<file path="config.mk">
export PLATFORM = asap7
export DESIGN_NAME = rasterint_multi
export DESIGN_NICKNAME = d
export VERILOG_FILES = /design/src/rtl/rasterint_multi.sv
export SDC_FILE = /design/constraint.sdc
export NUM_CORES = 1
export LEC_CHECK = 0
export ABC_AREA = 1
export BUFFER_PORTS_ARGS = -buffer_cell BUFx2_ASAP7_75t_R
export CORE_MARGIN = 2
export CORE_UTILIZATION = 50
export CORNER = BC
export DETAILED_ROUTE_END_ITERATION = 8
export PLACE_DENSITY = 0.72
export SKIP_LAST_GASP = 1
export SLEW_MARGIN = 20
export SYNTH_ARGS = -nofsm -noshare
export SYNTH_HDL_FRONTEND = slang
export SYNTH_SLANG_ARGS = --single-unit
</file>
<file path="constraint.sdc">
# times in ps, capacitances in fF
create_clock -name clk -period 235 [get_ports clk]
set_input_delay 23.5 -clock clk [delete_from_list [all_inputs] [get_ports clk]]
set_output_delay 23.5 -clock clk [all_outputs]
set_load 2 [all_outputs]
</file>
<file path="src/rtl/rasterint_multi.sv">
// rasterint_multi: NCHAN raster-line compare channels with pending flags and a fixed-length int_n pulse.
// Define RASTERINT_HPOS_EN to add per-channel column compare (HPOS registers, CTRL bit5 = column[8]).
module rasterint_multi #(
   parameter int         NCHAN      = 4,
   parameter int         LINEW      = 9,
   parameter int         INT_CYCLES = 32,
   parameter logic [7:0] BASE_ADDR  = 8'h0C
) (
   input  logic             clk,
   input  logic             rst,
   input  logic [7:0]       zxuno_addr,
   input  logic             zxuno_regrd,
   input  logic             zxuno_regwr,
   input  logic [7:0]       din,
   output logic [7:0]       dout,
   output logic             oe,
   input  logic [LINEW-1:0] vcount,
   input  logic [8:0]       hcount,
   input  logic             line_start,
   output logic             int_n,
   output logic [NCHAN-1:0] pending,
   output logic             vretraceint_disable
);

   localparam logic [7:0] STATUS_OFF = 8'(2 * NCHAN);
   localparam int         HIW        = LINEW - 8;

   logic [LINEW-1:0] line_reg [NCHAN];
   logic [NCHAN-1:0] enable_reg;
   logic [NCHAN-1:0] pending_reg;
   logic             vret_dis;
   logic [7:0]       pulse_cnt;
   logic [7:0]       off;
   logic [NCHAN-1:0] fire;
   logic [NCHAN-1:0] ack;
   logic [7:0]       rd_val;
   logic             rd_hit;

`ifdef RASTERINT_HPOS_EN
   logic [8:0]       column_reg [NCHAN];
   logic             unused_line_start;
   assign unused_line_start = line_start;
`else
   logic             unused_hcount;
   assign unused_hcount = ^hcount;
`endif

   // Register offset relative to the block base; out-of-range offsets match nothing.
   assign off = zxuno_addr - BASE_ADDR;

   always_comb begin
      for (int i = 0; i < NCHAN; i++) begin
`ifdef RASTERINT_HPOS_EN
         fire[i] = enable_reg[i] && (vcount == line_reg[i]) && (hcount == column_reg[i]);
`else
         fire[i] = enable_reg[i] && line_start && (vcount == line_reg[i]);
`endif
      end
   end

   always_comb begin
      ack = '0;
      if (zxuno_regwr && (off == STATUS_OFF))
         ack = din[NCHAN-1:0];
   end

   always_ff @(posedge clk or posedge rst) begin
      if (rst) begin
         for (int i = 0; i < NCHAN; i++) begin
            line_reg[i] <= '1;
`ifdef RASTERINT_HPOS_EN
            column_reg[i] <= '0;
`endif
         end
         enable_reg <= '0;
         vret_dis   <= 1'b0;
      end else if (zxuno_regwr) begin
         for (int i = 0; i < NCHAN; i++) begin
            if (off == 8'(2 * i))
               line_reg[i][7:0] <= din;
            if (off == 8'(2 * i + 1)) begin
               enable_reg[i]          <= din[7];
               line_reg[i][LINEW-1:8] <= din[HIW-1:0];
`ifdef RASTERINT_HPOS_EN
               column_reg[i][8]       <= din[5];
`endif
            end
`ifdef RASTERINT_HPOS_EN
            if (off == 8'(2 * NCHAN + 1 + i))
               column_reg[i][7:0] <= din;
`endif
         end
         if (off == STATUS_OFF)
            vret_dis <= din[7];
      end
   end

   // A new fire sets pending even when the same bit is being acknowledged.
   always_ff @(posedge clk or posedge rst) begin
      if (rst)
         pending_reg <= '0;
      else
         pending_reg <= (pending_reg & ~ack) | fire;
   end

   // The pulse only starts from idle; fires during a pulse neither retrigger nor extend it.
   always_ff @(posedge clk or posedge rst) begin
      if (rst)
         pulse_cnt <= '0;
      else if ((|fire) && (pulse_cnt == 8'd0))
         pulse_cnt <= 8'(INT_CYCLES);
      else if (pulse_cnt != 8'd0)
         pulse_cnt <= pulse_cnt - 8'd1;
   end

   always_comb begin
      rd_val = 8'h00;
      rd_hit = 1'b0;
      for (int i = 0; i < NCHAN; i++) begin
         if (off == 8'(2 * i)) begin
            rd_hit = 1'b1;
            rd_val = line_reg[i][7:0];
         end
         if (off == 8'(2 * i + 1)) begin
            rd_hit             = 1'b1;
            rd_val             = {enable_reg[i], pending_reg[i], 6'b000000};
            rd_val[HIW-1:0]    = line_reg[i][LINEW-1:8];
`ifdef RASTERINT_HPOS_EN
            rd_val[5]          = column_reg[i][8];
`endif
         end
`ifdef RASTERINT_HPOS_EN
         if (off == 8'(2 * NCHAN + 1 + i)) begin
            rd_hit = 1'b1;
            rd_val = column_reg[i][7:0];
         end
`endif
      end
      if (off == STATUS_OFF) begin
         rd_hit             = 1'b1;
         rd_val             = 8'h00;
         rd_val[7]          = vret_dis;
         rd_val[NCHAN-1:0]  = pending_reg;
      end
   end

   always_comb begin
      oe   = 1'b0;
      dout = 8'hFF;
      if (zxuno_regrd && rd_hit) begin
         oe   = 1'b1;
         dout = rd_val;
      end
   end

   assign int_n               = (pulse_cnt == 8'd0);
   assign pending             = pending_reg;
   assign vretraceint_disable = vret_dis;

endmodule

</file>
==> impl_metrics.json <==
{
  "gpl.final_weighted_congestion": 0.588,
  "synthesis.area_um2": 57.4,
  "grt_first_pass_wirelength_um": 1900,
  "number_of_global_route_vias_before_repair": 3684,
  "timing.slew.headroom_pct": 68.3,
  "yosysWarnings": 1,
  "violation_count_after_the_first_detailed_routing_iteration": 82,
  "route.vias.total": 3928,
  "grt_max_degree": 29,
  "worst-endpoint-arrival_ps": 204,
  "number_of_placed_cells_counting_well_taps": 592,
  "ratio_of_total_power_to_cell_area_mw_per_mm2": 12400,
  "ctsHtreeMaxLevel": 2,
  "cp_data_required_time_ps": 212,
  "clock_sinks": 53,
  "route.final.wire_length_um": 1200,
  "ant_nets": 0,
  "drive_above_1_share_pct": 26.5,
  "area_growth_pct": 17.3,
  "cellLeakagePower_nw": 38.1,
  "core_um2": 112,
  "final_min_period_over_clock_period_pct": 96.6,
  "detailed_place_hpwl_um": 978,
  "worst_clock_skew_on_the_final_layout_ps": 2.76,
  "setup_tns_ps": 0,
  "die_area_um2": 217,
  "fin_hold_ws_ps": 2.07,
  "dieHeight_um": 14.7,
  "wl_per_cell_um": 1.97,
  "synth_cells": 417,
  "clk_path_buf_depth": 2,
  "grt_use_total_pct": 6.90,
  "clk_pin_slew_ps": 24,
  "cts_inserted_buffers": 5,
  "setup_repair_after_global_routing_missed_its_margin": "true",
  "layout.cells.non_filler": 611,
  "row_count": 39,
  "initial_core_util_pct": 51.2,
  "run_status": "finished clean",
  "hold_viol_final": 0,
  "floorplan.io_pins": 54,
  "number_of_endpoints_failing_setup_at_the_final_stage": 0,
  "critical_path_launch_point_type": "register",
  "largest_register_ffs": 36,
  "avgViaCountPerCell": 6.43,
  "worst_min_delay_path_class": "in -> reg",
  "place_area_um2": 65.2,
  "min_period_ps": 227,
  "finalNetCount": 571,
  "fmax_mhz": 4400,
  "cts_tree": "built",
  "critical_path_class": "reg -> out",
  "diodes": 0,
  "final-max-slew-violation-count": 0,
  "yosys_most_used_dff": "DFFASRHQNx1",
  "synth-async-reset-ratio_pct": 100,
  "io_buffer_count": 44,
  "final_area_um2": 67.3,
  "route.detailed.drc": 0,
  "maxCapViolations": 0,
  "vdd_drop_max_mv": 9.47,
  "path_max_fanout": 7,
  "die_w_um": 14.7,
  "register_bit_total_from_synthesis": 53,
  "clk_root_buffer_cell": "BUFx4",
  "detail_route.first_pass.iterations": 3,
  "ys_seq_area_share_pct": 35.0,
  "synth.distinct_cells": 33,
  "clk-insertion-delay-late_ps": 46,
  "synth.avg_cell_area_um2": 0.138,
  "overflow": 0,
  "timing_worst_slew_pin_value_ps": 101,
  "critical_path.endpoint_type": "output port"
}
## area by class of cell
class / instances / area (um^2)
clock buffer: 5 / 0.510
clock inverter: 3 / 0.525
fill: 641 / 44.7
inverter: 47 / 2.13
multi-input combinational: 308 / 34.6
sequential: 53 / 20.1
tap: 78 / 2.27
tie: 53 / 2.32
timing repair buffer: 64 / 4.88
## stage by stage
stage               setup slack (ps)  power (mW)  utilization (%)
floorplan                       30.5       0.591                -
global placement                9.76       0.635             58.2
detailed placement              7.84       0.638             58.2
CTS                            0.612       0.835             59.9
global route                  -0.139       0.865             60.1
finish                          7.96       0.838             60.1
## repair_timing
action,in CTS,in global routing
pin swaps,0,1
setup endpoints to repair,1,2
hold buffers,9,0
setup buffers,2,0
hold endpoints to repair,38,0
resized for setup,0,3
## cells in the final DEF, fill, tap and decap left out, types with 14 or more instances in the layout
cell	instances
NAND2x1	71
NOR2x1	64
DFFASRHQNx1	53
TIEHIx1	53
BUFx2	53
INVx1	43
OAI21x1	28
AO21x1	20
NAND3x1	19
XOR2x2	15
NOR3x1	14
## critical path, stage by stage (launching register included)
cell and delay (ps):
DFFASRHQNx1 50, AND4x1 31, AND3x2 29, NAND3x2 13, INVx1 14, BUFx2 18
## metal layers
| layer | track usage, % | wire, um | vias up |
|---|---|---|---|
| M6 | 0 | 0 | 0 |
| M2 | 15.6 | 439 | 2185 |
| M5 | 2.07 | 47 | 0 |
| M3 | 14.2 | 602 | 196 |
| M1 | - | - | 1510 |
| M7 | 0 | 0 | - |
| M4 | 1.62 | 112 | 37 |
## kinds of logic (layout without fill, tap and decap cells)
family,after synthesis,in the layout,synth area share (%)
AO/OA/AOI/OAI,79,79,15.3
XOR/XNOR,21,21,5.87
buffers and inverters,55,119,5.13
flip-flops,53,53,35.0
other,1,53,0.0762
AND/OR/NAND/NOR,208,208,38.6
## cell usage after synthesis (2+ instances only)
| library cell | instances | area, um^2 |
|---|---|---|
| OA21x2 | 13 | 1.33 |
| BUFx2 | 5 | 0.365 |
| INVx1 | 44 | 1.92 |
| XNOR2x2 | 6 | 0.962 |
| XOR2x2 | 15 | 2.41 |
| NAND2x2 | 6 | 0.875 |
| OR4x1 | 4 | 0.408 |
| OR2x2 | 3 | 0.262 |
| AOI211x1 | 3 | 0.525 |
| NAND3x2 | 2 | 0.583 |
| AOI21x1 | 10 | 1.17 |
| NOR3x1 | 14 | 2.25 |
| DFFASRHQNx1 | 53 | 20.1 |
| NOR2x1 | 64 | 5.60 |
| AND4x1 | 2 | 0.204 |
| AND2x2 | 8 | 0.700 |
| NAND2x1 | 71 | 6.21 |
| AND3x1 | 6 | 0.525 |
| AO21x1 | 20 | 1.75 |
| NAND3x1 | 21 | 3.37 |
| OA22x2 | 2 | 0.292 |
| NOR2x2 | 6 | 0.875 |
| OAI21x1 | 28 | 3.27 |
| INVx2 | 2 | 0.117 |
## worst paths after layout
path | from | depth (start not counted) | slack (ps) | endpoint
max in group asynchronous | rst | 4 | 183 | line_reg[26]$_DFFE_PP1P_
max | pulse_cnt[1]$_DFFE_PP0P_ | 5 | 8 | int_n
min reg2reg | line_reg[4]$_DFFE_PP1P_ | 1 | 43 | line_reg[4]$_DFFE_PP1P_
min in group asynchronous | rst | 4 | 6 | line_reg[2]$_DFFE_PP1P_
min | zxuno_regwr | 3 | 2 | line_reg[22]$_DFFE_PP1P_
max reg2reg | pulse_cnt[0]$_DFFE_PP0P_ | 6 | 66 | pulse_cnt[6]$_DFFE_PP0P_
## report_power, final
| part | internal (mW) | total (mW) | switching [mW] |
|---|---|---|---|
| sequential | 0.335 | 0.378 | 0.0438 |
| combinational | 0.130 | 0.270 | 0.140 |
| clock | 0.0632 | 0.190 | 0.127 |
| total | 0.528 | 0.838 | 0.310 |
No activity file was read; power rests on OpenSTA's default activity.
